**config.mk**
```make
export PLATFORM = ihp-sg13g2
export DESIGN_NAME = ram_arbiter
export DESIGN_NICKNAME = d
export VERILOG_FILES = /design/src/rtl/ram_arbiter.sv
export SDC_FILE = /design/constraint.sdc
export NUM_CORES = 1
export LEC_CHECK = 0
export ABC_AREA = 1
export CAP_MARGIN = 10
export CORE_AREA = 18 18 81 84
export CTS_CLUSTER_DIAMETER = 100
export DETAILED_ROUTE_END_ITERATION = 8
export DIE_AREA = 0 0 99 102
export DONT_BUFFER_PORTS = 1
export SLEW_MARGIN = 30
export SYNTH_ARGS = -nofsm -noshare
export SYNTH_HDL_FRONTEND = slang
export SYNTH_SLANG_ARGS = --single-unit
```
**constraint.sdc**
```tcl
create_clock -name CLK -period 1.2 [get_ports CLK]
set_input_delay 0.24 -clock CLK [delete_from_list [all_inputs] [get_ports CLK]]
set_output_delay 0.24 -clock CLK [all_outputs]
set_load 0.02 [all_outputs]
```
**src/rtl/ram_arbiter.sv**
```systemverilog
// ram_arbiter: two-requester arbiter sharing one RAM port between an
// instruction fetch path and a data path.
//
// Optional build macro: RAM_ARBITER_STARVE_GUARD_EN
//   Defined   -> a 4-bit counter limits how many consecutive data grants are
//                taken while an instruction fetch waits (STARVE_LIMIT).
//   Undefined -> strict data priority, no counter present.
//
// Ports
//   CLK, RST          clock; synchronous active-high reset
//   iREN, iaddr       instruction read request and word address
//   iwait, iload      instruction stall (0 only on completion) and read data
//   dREN, dWEN        data read / write requests (both high = write)
//   daddr, dstore     data address and write data
//   dwait, dload      data stall (0 only on completion) and read data
//   ramREN, ramWEN    RAM strobes, never both high
//   ramaddr, ramstore RAM address and write data
//   ramload           RAM read data
//   ramstate          RAM status: 0 FREE, 1 BUSY, 2 ACCESS, 3 ERROR
module ram_arbiter #(
    parameter int unsigned STARVE_LIMIT = 4
) (
    input  logic        CLK,
    input  logic        RST,
    input  logic        iREN,
    input  logic [31:0] iaddr,
    output logic        iwait,
    output logic [31:0] iload,
    input  logic        dREN,
    input  logic        dWEN,
    input  logic [31:0] daddr,
    input  logic [31:0] dstore,
    output logic        dwait,
    output logic [31:0] dload,
    output logic        ramREN,
    output logic        ramWEN,
    output logic [31:0] ramaddr,
    output logic [31:0] ramstore,
    input  logic [31:0] ramload,
    input  logic [1:0]  ramstate
);

    if (STARVE_LIMIT < 1 || STARVE_LIMIT > 15) begin : g_bad_limit
        $error("ram_arbiter: STARVE_LIMIT must be in 1..15");
    end

    typedef enum logic [1:0] {
        IDLE   = 2'd0,
        DGRANT = 2'd1,
        IGRANT = 2'd2
    } state_t;

    typedef enum logic [1:0] {
        RAM_FREE   = 2'd0,
        RAM_BUSY   = 2'd1,
        RAM_ACCESS = 2'd2,
        RAM_ERROR  = 2'd3
    } ramstate_t;

    state_t    state;
    state_t    state_next;
    ramstate_t rs;
    logic      d_req;
    logic      starve_force;

    always_comb begin
        rs    = ramstate_t'(ramstate);
        d_req = dREN | dWEN;
    end

    // Read data is a plain pass-through; requesters qualify it with their wait.
    always_comb begin
        iload = ramload;
        dload = ramload;
    end

`ifdef RAM_ARBITER_STARVE_GUARD_EN
    localparam logic [3:0] LIMIT = 4'(STARVE_LIMIT);

    logic [3:0] starve_cnt;

    always_comb begin
        starve_force = (starve_cnt == LIMIT) && iREN;
    end

    // Counts data grants that overtook a waiting fetch; an instruction
    // grant resets the count.
    always_ff @(posedge CLK) begin
        if (RST) begin
            starve_cnt <= '0;
        end else if (state == IDLE) begin
            if (state_next == IGRANT) begin
                starve_cnt <= '0;
            end else if (state_next == DGRANT && iREN && starve_cnt != LIMIT) begin
                starve_cnt <= starve_cnt + 4'd1;
            end
        end
    end
`else
    always_comb begin
        starve_force = 1'b0;
    end
`endif

    always_ff @(posedge CLK) begin
        if (RST) begin
            state <= IDLE;
        end else begin
            state <= state_next;
        end
    end

    always_comb begin
        state_next = state;
        ramREN     = 1'b0;
        ramWEN     = 1'b0;
        ramaddr    = '0;
        ramstore   = '0;
        iwait      = 1'b1;
        dwait      = 1'b1;

        unique case (state)
            IDLE: begin
                if (d_req && !starve_force) begin
                    state_next = DGRANT;
                end else if (iREN) begin
                    state_next = IGRANT;
                end
            end

            DGRANT: begin
                // Simultaneous read and write is treated as a write.
                ramREN   = dREN & ~dWEN;
                ramWEN   = dWEN;
                ramaddr  = daddr;
                ramstore = dstore;
                if (rs == RAM_ACCESS) begin
                    dwait      = 1'b0;
                    state_next = IDLE;
                end else if (rs == RAM_ERROR || !d_req) begin
                    // Error retries via re-arbitration; a dropped request aborts.
                    state_next = IDLE;
                end
            end

            IGRANT: begin
                ramREN  = 1'b1;
                ramaddr = iaddr;
                if (rs == RAM_ACCESS) begin
                    iwait      = 1'b0;
                    state_next = IDLE;
                end else if (rs == RAM_ERROR || !iREN) begin
                    state_next = IDLE;
                end
            end

            default: begin
                state_next = IDLE;
            end
        endcase
    end

endmodule
```
Word level (Yosys, flattened, before mapping)
Index checks and enable logic that the tools add are counted.
W data, S select, Z words.
{ "op_classes": {"eq_ne": 7, "n_mux": 14, "bitwise": 3, "n_reduce_logical": 6} }
{ "op_table": {"columns": ["cell", "count"], "rows": [
  ["$pmux W32 S2", 1],
  ["$mux W32", 1],
  ["$mux W2", 6],
  ["$ne A3 B3 Y1 const B", 3],
  ["$eq A2 B2 Y1 const B", 3],
  ["$pmux W2 S3", 1],
  ["$mux W1", 4],
  ["$reduce_and A3 Y1", 1],
  ["$eq A2 B1 Y1 const B", 1],
  ["$logic_not A1 Y1", 2],
  ["$logic_not A2 Y1", 1],
  ["$logic_or A1 B1 Y1", 2],
  ["$pmux W1 S2", 1],
  ["$and A1 B1 Y1", 1],
  ["$not A1 Y1", 1],
  ["$or A1 B1 Y1", 1]
]} }
{ "totals": {"ff_bits": 2, "input_bits": 135, "wordCells": 31} }

Depth between registers and ports, before layout
Gate-level depths: netlist of run 1.
{ "depth": {"ltp_word": 6, "depth_mapped": 8, "mapped_depth_nobuf": 8} }

Worst setup path before layout of run 1
OpenSTA, ideal clock, no wires.
{ "synth_timing": {"path_type": "register to output", "from": "reg state[0]", "to": "out ramaddr[12]", "t_arrival_ps": 786, "required_time_ps": 960, "path_slack_ps": 174, "path_stages_with_launch": 7, "cell_sequence": "dfrbpq_1 -> inv_2 -> nor2_1 -> inv_1 -> buf_4 -> buf_8 -> o21ai_1"} }
{ "synth_between": {"elab_chain_len": 2, "elab_cells_between_ends": 3, "cone_classes": "2 x eq/ne; 1 x mux"} }
{ "synth_lines": {"columns": ["element", "line", "rtl"], "rows": [
  ["start, declared", "60", "state_t state;"],
  ["start signal, assigned", "109", "state <= state_next;"],
  ["$eq A2 B2 Y1 / $eq A2 B1 Y1 (equally long branches)", "122", "unique case (state)"],
  ["$pmux W32 S2 (*)", "122", null],
  ["end, declared", "37", "output logic [31:0] ramaddr,"]
]} }
Mark *: on every way between the ends. The rest lies on a longest branch, timed or not.

Final worst setup path of run 1
{ "layout_timing": {"from": "reg state[0]", "to": "out ramaddr[17]"} }
Same word-level chain as after synthesis.

==> results of run 1 <==
[final cells by class]
class,count,share of cell area [%]
repair buffers,88,38.3
clock buffers,3,1.21
inverters,40,10.1
multi-input cells,118,45.2
flip-flops and latches,2,4.52
tie cells,2,0.645
[cells in the final DEF (no fill, tap or decap), drive strengths merged]
master	netlist	final
buf	74	91
inv	40	40
nand2	40	40
o21ai	32	32
nor2b	32	32
nand3	5	5
nor2	4	4
nand2b	2	2
a21oi	2	2
dfrbpq	2	2
tiehi	1	2
nand4	1	1
[path summary, 6_finish.rpt]
path | from | cells past startpoint | to | slack [ps]
worst max-delay path | state[0]$_SDFFE_PP0P_ | 7 | ramaddr[17] | 20
worst min-delay path | RST | 1 | state[0]$_SDFFE_PP0P_ | 160
worst max register to register | state[0]$_SDFFE_PP0P_ | 9 | state[0]$_SDFFE_PP0P_ | 190
worst min register to register | state[1]$_SDFFE_PP0P_ | 2 | state[1]$_SDFFE_PP0P_ | 340
[per-stage QoR]
stage | cell area, sq um | setup TNS (ps)
global placement | 2030 | 0
finish | 2250 | 0
floorplan | 1930 | 0
detailed placement | 2030 | 0
CTS | 2090 | -5.58
global route | 2250 | -413
[kinds of logic after synthesis]
family | after synthesis | synth area share [%]
and+or+nand+nor | 84 | 35.8
DFF | 2 | 5.09
buffers and inverters | 114 | 42.7
other | 1 | 0.377
AOI/OAI and AO/OA | 34 | 16.0
[Yosys cell counts]
cell      number
nor2_1         3
buf_8          2
nand3_1        5
nand2_1       40
buf_1         67
o21ai_1       32
nand2b_1       2
inv_1         38
inv_2          2
nor2_2         1
nor2b_1       32
tiehi          1
buf_2          1
nand4_1        1
buf_4          4
a21oi_1        2
dfrbpq_1       2
[routing by layer]
| metal | part of all wire (%) | GRT usage [%] |
|---|---|---|
| Metal2 | 50 | 21.2 |
| Metal3 | 48 | 14.6 |
| Metal4 | 2.6 | 0.987 |
| Metal5 | 0 | 0 |
[worst reg2reg max path: cells and delay by family, from the launching register on]
family | cells | stage delay (ps)
buffers and inverters | 2 | 230
flip-flops | 1 | 190
AND/OR/NAND/NOR | 6 | 400
AO/OA/AOI/OAI | 1 | 60
[power by group]
part	total (mW)	switching (mW)	internal, mW
clock network	0.0718	0.0233	0.0484
logic	0.502	0.291	0.210
registers	0.104	0.00368	0.0999
total	0.677	0.318	0.358
[what timing repair did]
action / CTS / global route
setup buffers: 0 / 11
pin swaps: 1 / 4
setup endpoints to repair: 36 / 56
resized for setup: 7 / 21
==> key figures, run 1 <==
Setup path
  – CP Max Fanout: 7
  – Crit path DAT: 940 ps
  – Top cell by count, worst path: buf_2
  – Delay-heaviest family, CP: buffers and inverters
  – Max incr delay on CP: 190 ps
  – Required time worst endpoint: 960 ps
  – CP endpoint kind: primary output
  – Number of buffers and inverters on the critical path: 4
  – Critical Path Start Type: flop
  – Critical Path Slowest Stage Cell: dfrbpq_2
  – Cell Chain, Critical Path: buf_2 > nor2_2 > buf_8 > buf_2 > nand2_1 > o21ai_1 > buf_2
  – Critical path class: flop to primary output

Placement
  – Post-DP HPWL: 6530 um
  – GPL Wtd Cong: 0.612
  – Dpl cells: 239
  – Pre-CTS setup slack: 76.8 ps
  – Number of port buffers: 0

Logic synthesis
  – Area share of the largest cell type after synthesis: 25.3%
  – Cells after Synth: 235
  – Sequential share of the synthesized area: 5.09%
  – Synth Area per Inst: 8.18 sq um
  – Leading post-synthesis cells by cell area: buf_1 (25%), nand2_1 (15%), nor2b_1 (15%)
  – Yosys warns: 1
  – Post-synth top area cell: buf_1
  – Distinct cells, synth: 17
  – Seq cells post-synth: 2
  – Cell area after synthesis: 1920 sq um

Die
  – Die area: 10100 sq um
  – Starting density of the core: 48.0%
  – I/O pin cnt: 267
  – Tapcells: 0
  – Die Span Y: 102 um
  – Die width: 99 um
  – Row Count: 17
  – Core ar.: 4010 sq um

Timing
  – Worst setup margin: 20.8 ps
  – Worst-Margin Slew: 264 ps
  – Slew headroom: 89.5%
  – RSZ-0062 raised after global routing: yes
  – WHS: 162 ps
  – Max-fanout violation count: 0
  – Min Tclk post-route: 1180 ps
  – Fin. Hold Viols: 0
  – Setup Viol. Count Final: 0
  – Max Fclk: 848 MHz
  – Pins Over Slew Limit: 0
  – Clk_skew: 0.432 ps
  – Fin crit share: 98.3%

Pwr
  – Total power: 0.677 mW
  – Pleak: 121 nW
  – Maximum VDD drop: 5360 uV
  – Power density cells: 301 nW/um^2

Global route
  – Total track usage: 9.02%
  – GR Overflow Total: 0
  – Vias in the first global route: 1277
  – Initial antenna violation count: 0
  – First-pass GRT wire length: 9760 um
  – Pin count of the biggest net entering global routing: 9

Drt
  – Routed wl Metal3: 3500 um
  – Via count: 1297
  – DR WL Metal4: 189 um
  – DRC errors left: 0
  – Metal2 Wirelength: 3670 um
  – Drt wl/cell: 29.1 um
  – Drt pass-1 iters: 4
  – Routed WL: 7370 um
  – Number of routed nets with antenna violations: 0
  – Initial drt markers: 52
  – Vias per std cell: 5.13

Status
  – Status: finished, final reports clean

Clock tree
  – Clk buf depth: 2
  – CTS Sinks: 2
  – Post-CTS Hold Fix Bufs: 0
  – CTS buffer count: 3
  – CTS tree: done
  – Skew-Pair Late Insertion Delay: 130 ps
  – H-tree levels: 1
  – Clk slew on worst S/H paths: 20 ps
  – Root Driver: buf_2

Cells and area
  – Non-filler cells, final: 253
  – Largest register FFs: 2
  – Synth-to-Final Area Change: 17.0%
  – Multi-input logic area: 1020 sq um
  – Biggest register: state
  – Nets@finish: 390
  – # diodes: 0
  – Fraction of layout cells with a size suffix above 1: 34.0%
  – Util after Layout: 56.1%
  – Filler cells: 262
  – Largest registers: state x2
  – Reg area: 102 sq um

Flow run
  – Max Cap Viol: 0

Min path
  – Min-Delay Path Class: input port to flop
(Power assumes the default switching activity.)
==> run 2, diff against run 1 <==
--- a/config.mk
+++ b/config.mk
@@ -13,4 +13,6 @@
 export DIE_AREA = 0 0 99 102
 export DONT_BUFFER_PORTS = 1
+export GPL_ROUTABILITY_DRIVEN = 0
+export RECOVER_POWER = 50
 export SLEW_MARGIN = 30
 export SYNTH_ARGS = -nofsm -noshare
==> constraint.sdc (replaced) <==
create_clock -name CLK -period 1.2 [get_ports CLK]
set_input_delay 0.12 -clock CLK [delete_from_list [all_inputs] [get_ports CLK]]
set_output_delay 0.12 -clock CLK [all_outputs]
set_load 0.02 [all_outputs]
==> key figures, run 2 (same netlist as run 1, synthesis figures left out) <==
Global route
  – Vias in the first global route: 1217
  – First-pass GRT wire length: 9350 um
  – Initial antenna violation count: 0
  – GR Overflow Total: 0
  – Total track usage: 8.59%
  – Pin count of the biggest net entering global routing: 9

Setup path
  – CP Max Fanout: 7
  – Number of buffers and inverters on the critical path: 5
  – Critical path class: flop to primary output
  – Cell Chain, Critical Path: inv_2 > nor2_2 > inv_2 > buf_4 > buf_2 > o21ai_1 > buf_1
  – Critical Path Slowest Stage Cell: dfrbpq_1
  – Delay-heaviest family, CP: buffers and inverters
  – CP endpoint kind: primary output
  – R2R setup slack: 170 ps
  – Start of the worst register-to-register path: state[1]$_SDFFE_PP0P_
  – Max incr delay on CP: 200 ps
  – Crit path DAT: 950 ps
  – Reg2reg path depth: 9
  – Required time worst endpoint: 1080 ps
  – Reg2Reg Capture Point: state[0]$_SDFFE_PP0P_
  – Critical Path Start Type: flop
  – Top cell by count, worst path: inv_2

Timing
  – Setup TNS: 0 ps
  – WHS: 49.4 ps
  – Max Fclk: 931 MHz
  – Fin crit share: 89.5%
  – Clk_skew: 0.750 ps
  – Min Tclk post-route: 1070 ps
  – Worst-Margin Slew: 262 ps
  – Pins Over Slew Limit: 0
  – Max-fanout violation count: 0
  – Setup Viol. Count Final: 0
  – Fin. Hold Viols: 0
  – RSZ-0062 raised after global routing: no
  – Slew headroom: 89.6%

Clock tree
  – CTS tree: done
  – CTS Sinks: 2
  – Post-CTS Hold Fix Bufs: 0
  – Root Driver: buf_2
  – Clk buf depth: 2
  – CTS buffer count: 3
  – Clk slew on worst S/H paths: 20 ps
  – H-tree levels: 1
  – Skew-Pair Late Insertion Delay: 130 ps

Status
  – Status: finished, final reports clean

Cells and area
  – Nets@finish: 366
  – Most frequent cells in the layout: nand2_1 (40), inv_1 (37), o21ai_1 (32), nor2b_1 (32), buf_2 (32)
  – Commonest non-fill, non-tap cell in the layout: nand2_1
  – Biggest register: state
  – Fraction of layout cells with a size suffix above 1: 18.3%
  – Largest registers: state x2
  – Non-filler cells, final: 229
  – # diodes: 0
  – Util after Layout: 47.8%
  – Synth-to-Final Area Change: -0.377%
  – Largest register FFs: 2

Drt
  – Drt wl/cell: 29.8 um
  – Via count: 1220
  – Initial drt markers: 68
  – DRC errors left: 0
  – Drt pass-1 iters: 4
  – Number of routed nets with antenna violations: 0
  – Vias per std cell: 5.33
  – Routed WL: 6820 um

Pwr
  – Power density cells: 309 nW/um^2
  – Maximum VDD drop: 3540 uV
  – Pleak: 140 nW
  – Total power: 0.591 mW

Flow run
  – Max Cap Viol: 0

Min path
  – Hold_sp: RST
  – Hold path depth: 1
  – Hold Crit Endpoint: state[0]$_SDFFE_PP0P_
  – Min-Delay Path Class: input port to flop

Placement
  – Post-DP HPWL: 6290 um
  – Number of port buffers: 0
  – Dpl cells: 223

Die
  – Die Span Y: 102 um
  – Die width: 99 um
  – Core ar.: 4010 sq um
  – Tapcells: 0
  – I/O pin cnt: 267
  – Die area: 10100 sq um
  – Row Count: 17
  – Starting density of the core: 48.0%
## run 2: cell count changes in the layout (fill, tap and decap cells not counted), sizes merged
| cell | change |
|---|---|
| buf | -24 |
## run 2: final cells by class
type | count | area (sq um)
fill | 262 | 2090
timing repair buffer | 64 | 553
multi-input combinational | 118 | 1000
clock buffer | 3 | 27.2
inverter | 40 | 223
tie | 2 | 14.5
sequential | 2 | 98.0
## run 2: how the worst max path moves through the flow
| stage | cells after the start | endpoint | start | slack, ps |
|---|---|---|---|---|
| 2_1_floorplan | 6 | ramaddr[12] | state[0]$_SDFFE_PP0P_ | 290 |
| 3_3_place_gp | 7 | ramaddr[5] | state[0]$_SDFFE_PP0P_ | 190 |
| 3_5_place_dp | 7 | ramaddr[13] | state[0]$_SDFFE_PP0P_ | 140 |
| 4_1_cts | 7 | ramaddr[13] | state[0]$_SDFFE_PP0P_ | 3 |
| 5_1_grt | 7 | ramaddr[9] | state[0]$_SDFFE_PP0P_ | 9 |
| 6_report | 7 | ramaddr[13] | state[0]$_SDFFE_PP0P_ | 130 |
## run 2: layer usage
layer | global-route usage [%] | vias to the layer above | wire [um]
Metal5 | 0 | - | 0
Metal3 | 14.1 | 40 | 3320
Metal4 | 0.987 | 0 | 163
Metal1 | - | 622 | -
Metal2 | 19.9 | 558 | 3340
## run 2: through the flow
| step | instance area (sq um) | worst slack [ps] |
|---|---|---|
| after floorplan | 1930 | 294 |
| after global placement | 1860 | 189 |
| after detailed placement | 1860 | 139 |
| after CTS | 1890 | 2.57 |
| after global routing | 1920 | 8.57 |
| final | 1920 | 126 |
## run 2: what timing repair did
action	CTS	global route
endpoints found under the setup margin	0	54
setup buffers	0	3
gates resized for setup	0	4
## run 2: worst reg2reg max path, stage delays in order, from the launching register on
cell and delay, ps:
dfrbpq_1 190, inv_2 60, nor2_2 150, buf_1 160, nand2_1 60, nand2_1 40, nand2_1 60, nand2_1 60
nand2_1 50, a21oi_1 70
## run 2: where the power goes
group | switching, mW | internal [mW]
clock network | 0.0199 | 0.0483
logic | 0.271 | 0.151
registers | 0.00344 | 0.0982
total | 0.294 | 0.297
==> run 3, diff against run 2 <==
- ABC_AREA: 1 -> not set
- BUFFER_PORTS_ARGS: not set -> -buffer_cell sg13g2_buf_2
- CORE_AREA: 18 18 81 84 -> not set
- CORE_ASPECT_RATIO: not set -> 0.6
- CORE_UTILIZATION: not set -> 28
- DIE_AREA: 0 0 99 102 -> not set
- DONT_BUFFER_PORTS: 1 -> not set
- PLACE_DENSITY: not set -> 0.88
==> key figures, run 3 <==
Clock tree
  – Clk buf depth: 2
  – Clk slew on worst S/H paths: 20 ps
  – Skew-Pair Late Insertion Delay: 150 ps
  – CTS buffer count: 3
  – CTS tree: done
  – Root Driver: buf_4
  – Post-CTS Hold Fix Bufs: 0
  – CTS Sinks: 2
  – H-tree levels: 1

Global route
  – GR Overflow Total: 0
  – Total track usage: 7.55%
  – Vias in the first global route: 1549
  – Initial antenna violation count: 0
  – First-pass GRT wire length: 11500 um
  – Pin count of the biggest net entering global routing: 9

Status
  – Status: finished, final reports clean

Timing
  – Setup Viol. Count Final: 0
  – Worst-Margin Slew: 149 ps
  – Max-fanout violation count: 0
  – Setup TNS: 0 ps
  – Min Tclk post-route: 1110 ps
  – Clk_skew: 0.518 ps
  – Max Fclk: 898 MHz
  – RSZ-0062 raised after global routing: no
  – Fin. Hold Viols: 0
  – Slew headroom: 94.1%
  – Fin crit share: 92.8%
  – Pins Over Slew Limit: 0

Placement
  – Number of port buffers: 170
  – Dpl cell area: 2770 sq um
  – Post-DP HPWL: 7560 um

Pwr
  – Power density cells: 225 nW/um^2
  – Maximum VDD drop: 2990 uV
  – Total power: 0.637 mW
  – Pleak: 236 nW

Cells and area
  – Fraction of layout cells with a size suffix above 1: 59.0%
  – Finished Cell Area: 2840 sq um
  – Largest register FFs: 2
  – Most frequent cells in the layout: buf_2 (178), inv_1 (34), and2_1 (33), a22oi_1 (32), buf_1 (15)
  – Nets@finish: 449
  – Largest registers: state x2
  – Commonest non-fill, non-tap cell in the layout: buf_2
  – Biggest register: state
  – Synth-to-Final Area Change: 52.9%
  – # diodes: 0

Die
  – Core ar.: 6330 sq um
  – Row Count: 16
  – Starting density of the core: 29.3%
  – I/O pin cnt: 267
  – Die width: 140 um
  – Die Span Y: 98.1 um
  – Die area: 13700 sq um
  – Tapcells: 0

Drt
  – Via count: 1452
  – Metal2 Wirelength: 4320 um
  – Routed WL: 8250 um
  – DRC errors left: 0
  – Vias per std cell: 4.65
  – Drt wl/cell: 26.4 um
  – DR WL Metal4: 46 um
  – Initial drt markers: 68
  – Number of routed nets with antenna violations: 0
  – Drt pass-1 iters: 4
  – Routed wl Metal3: 3890 um

Setup path
  – Start of the worst register-to-register path: state[1]$_SDFFE_PP0P_
  – Critical Path Start Type: flop
  – CP endpoint kind: primary output
  – Required time worst endpoint: 1080 ps
  – Reg2reg path depth: 3
  – CP Max Fanout: 6
  – Reg2Reg Capture Point: state[1]$_SDFFE_PP0P_
  – Crit path DAT: 990 ps
  – R2R setup slack: 580 ps
  – Critical path class: flop to primary output

Min path
  – Hold Crit Endpoint: state[1]$_SDFFE_PP0P_
  – Hold path depth: 2
  – Hold_sp: RST
  – Min-Delay Path Class: input port to flop

Logic synthesis
  – Most frequent cells after synthesis: buf_1 (64), inv_1 (34), and2_1 (33), a22oi_1 (32)
  – Synth Area per Inst: 9.72 sq um
  – Area share of the largest cell type after synthesis: 25.0%
  – Top-count cell post-synth: buf_1
  – Leading post-synthesis cells by cell area: buf_1 (25%), a22oi_1 (19%), and2_1 (16%)
  – Seq cells post-synth: 2
  – Post-synth top area cell: buf_1
  – Main synth FF type: dfrbpq_1
  – Distinct cells, synth: 18
  – Cells after Synth: 191
  – Sequential share of the synthesized area: 5.28%
  – Yosys warns: 1
  – Cell area after synthesis: 1860 sq um

Flow run
  – Max Cap Viol: 0
[run 3: changes by cell type after synthesis, moves of 2 or more]
cell | previous run | this run
nand3_1 | 5 | 0
o21ai_1 | 32 | 1
nand2b_1 | 2 | 0
and2_1 | 0 | 33
buf_16 | 0 | 4
buf_8 | 2 | 4
a22oi_1 | 0 | 32
nand2_1 | 40 | 2
inv_1 | 38 | 34
nor2b_1 | 32 | 2
buf_1 | 67 | 64
inv_2 | 2 | 0
[run 3: layout make-up]
cell class | count | area (sq um)
tie | 2 | 14.5
fill | 433 | 3490
sequential | 2 | 99.8
timing repair buffer | 193 | 1720
clock buffer | 3 | 43.5
inverter | 34 | 185
multi-input combinational | 78 | 771
[run 3: per-layer routing]
| layer | GRT usage, % | vias to the layer above | part of all wire [%] |
|---|---|---|---|
| Metal4 | 0.211 | 0 | 0.56 |
| Metal5 | 0 | - | 0 |
| Metal1 | - | 776 | - |
| Metal3 | 13.0 | 18 | 47 |
| Metal2 | 17.6 | 658 | 52 |
[run 3: per-stage QoR]
stage                     utilization, %  hold slack [ps]  instances  setup WS, ps
after detailed placement            43.7              240        307          85.7
after global routing                44.8              100        312          8.68
final                               44.8              104        312          86.5
after floorplan                        -              180        192           415
after CTS                           44.8              101        313          22.2
after global placement              43.6              240        306           165
[run 3: worst max path at each step]
stage,depth (start not counted),startpoint,slack [ps],endpoint
2_1_floorplan,5,state[1]$_SDFFE_PP0P_,410,ramaddr[10]
3_3_place_gp,5,state[0]$_SDFFE_PP0P_,170,ramstore[13]
3_5_place_dp,6,state[1]$_SDFFE_PP0P_,90,ramaddr[23]
4_1_cts,6,state[0]$_SDFFE_PP0P_,20,ramaddr[8]
5_1_grt,6,state[0]$_SDFFE_PP0P_,9,ramaddr[8]
6_report,6,state[0]$_SDFFE_PP0P_,90,ramaddr[17]
[run 3: worst max-delay path: stages (launching register included)]
cell      delay, ps
dfrbpq_1        210
nor2b_2         150
buf_1           120
buf_1           140
a22oi_1          80
inv_1            40
buf_2           100
[run 3: repair_timing]
action / 4_1_cts / 5_1_grt
setup buffers: 3 / 0
endpoints found under the setup margin: 35 / 29
gates resized for setup: 1 / 5
[run 3: power breakdown]
group,switching [mW],internal [mW]
clock,0.0254,0.0903
combinational,0.213,0.211
sequential,0.00242,0.0946
[run 3: cells by family after synthesis]
kind of cell           count (synthesis)  share of synthesized area [%]
other                                  1                          0.391
DFF                                    2                           5.28
AOI/OAI and AO/OA                     36                           20.9
and+or+nand+nor                       42                           20.4
buffers and inverters                110                           53.0
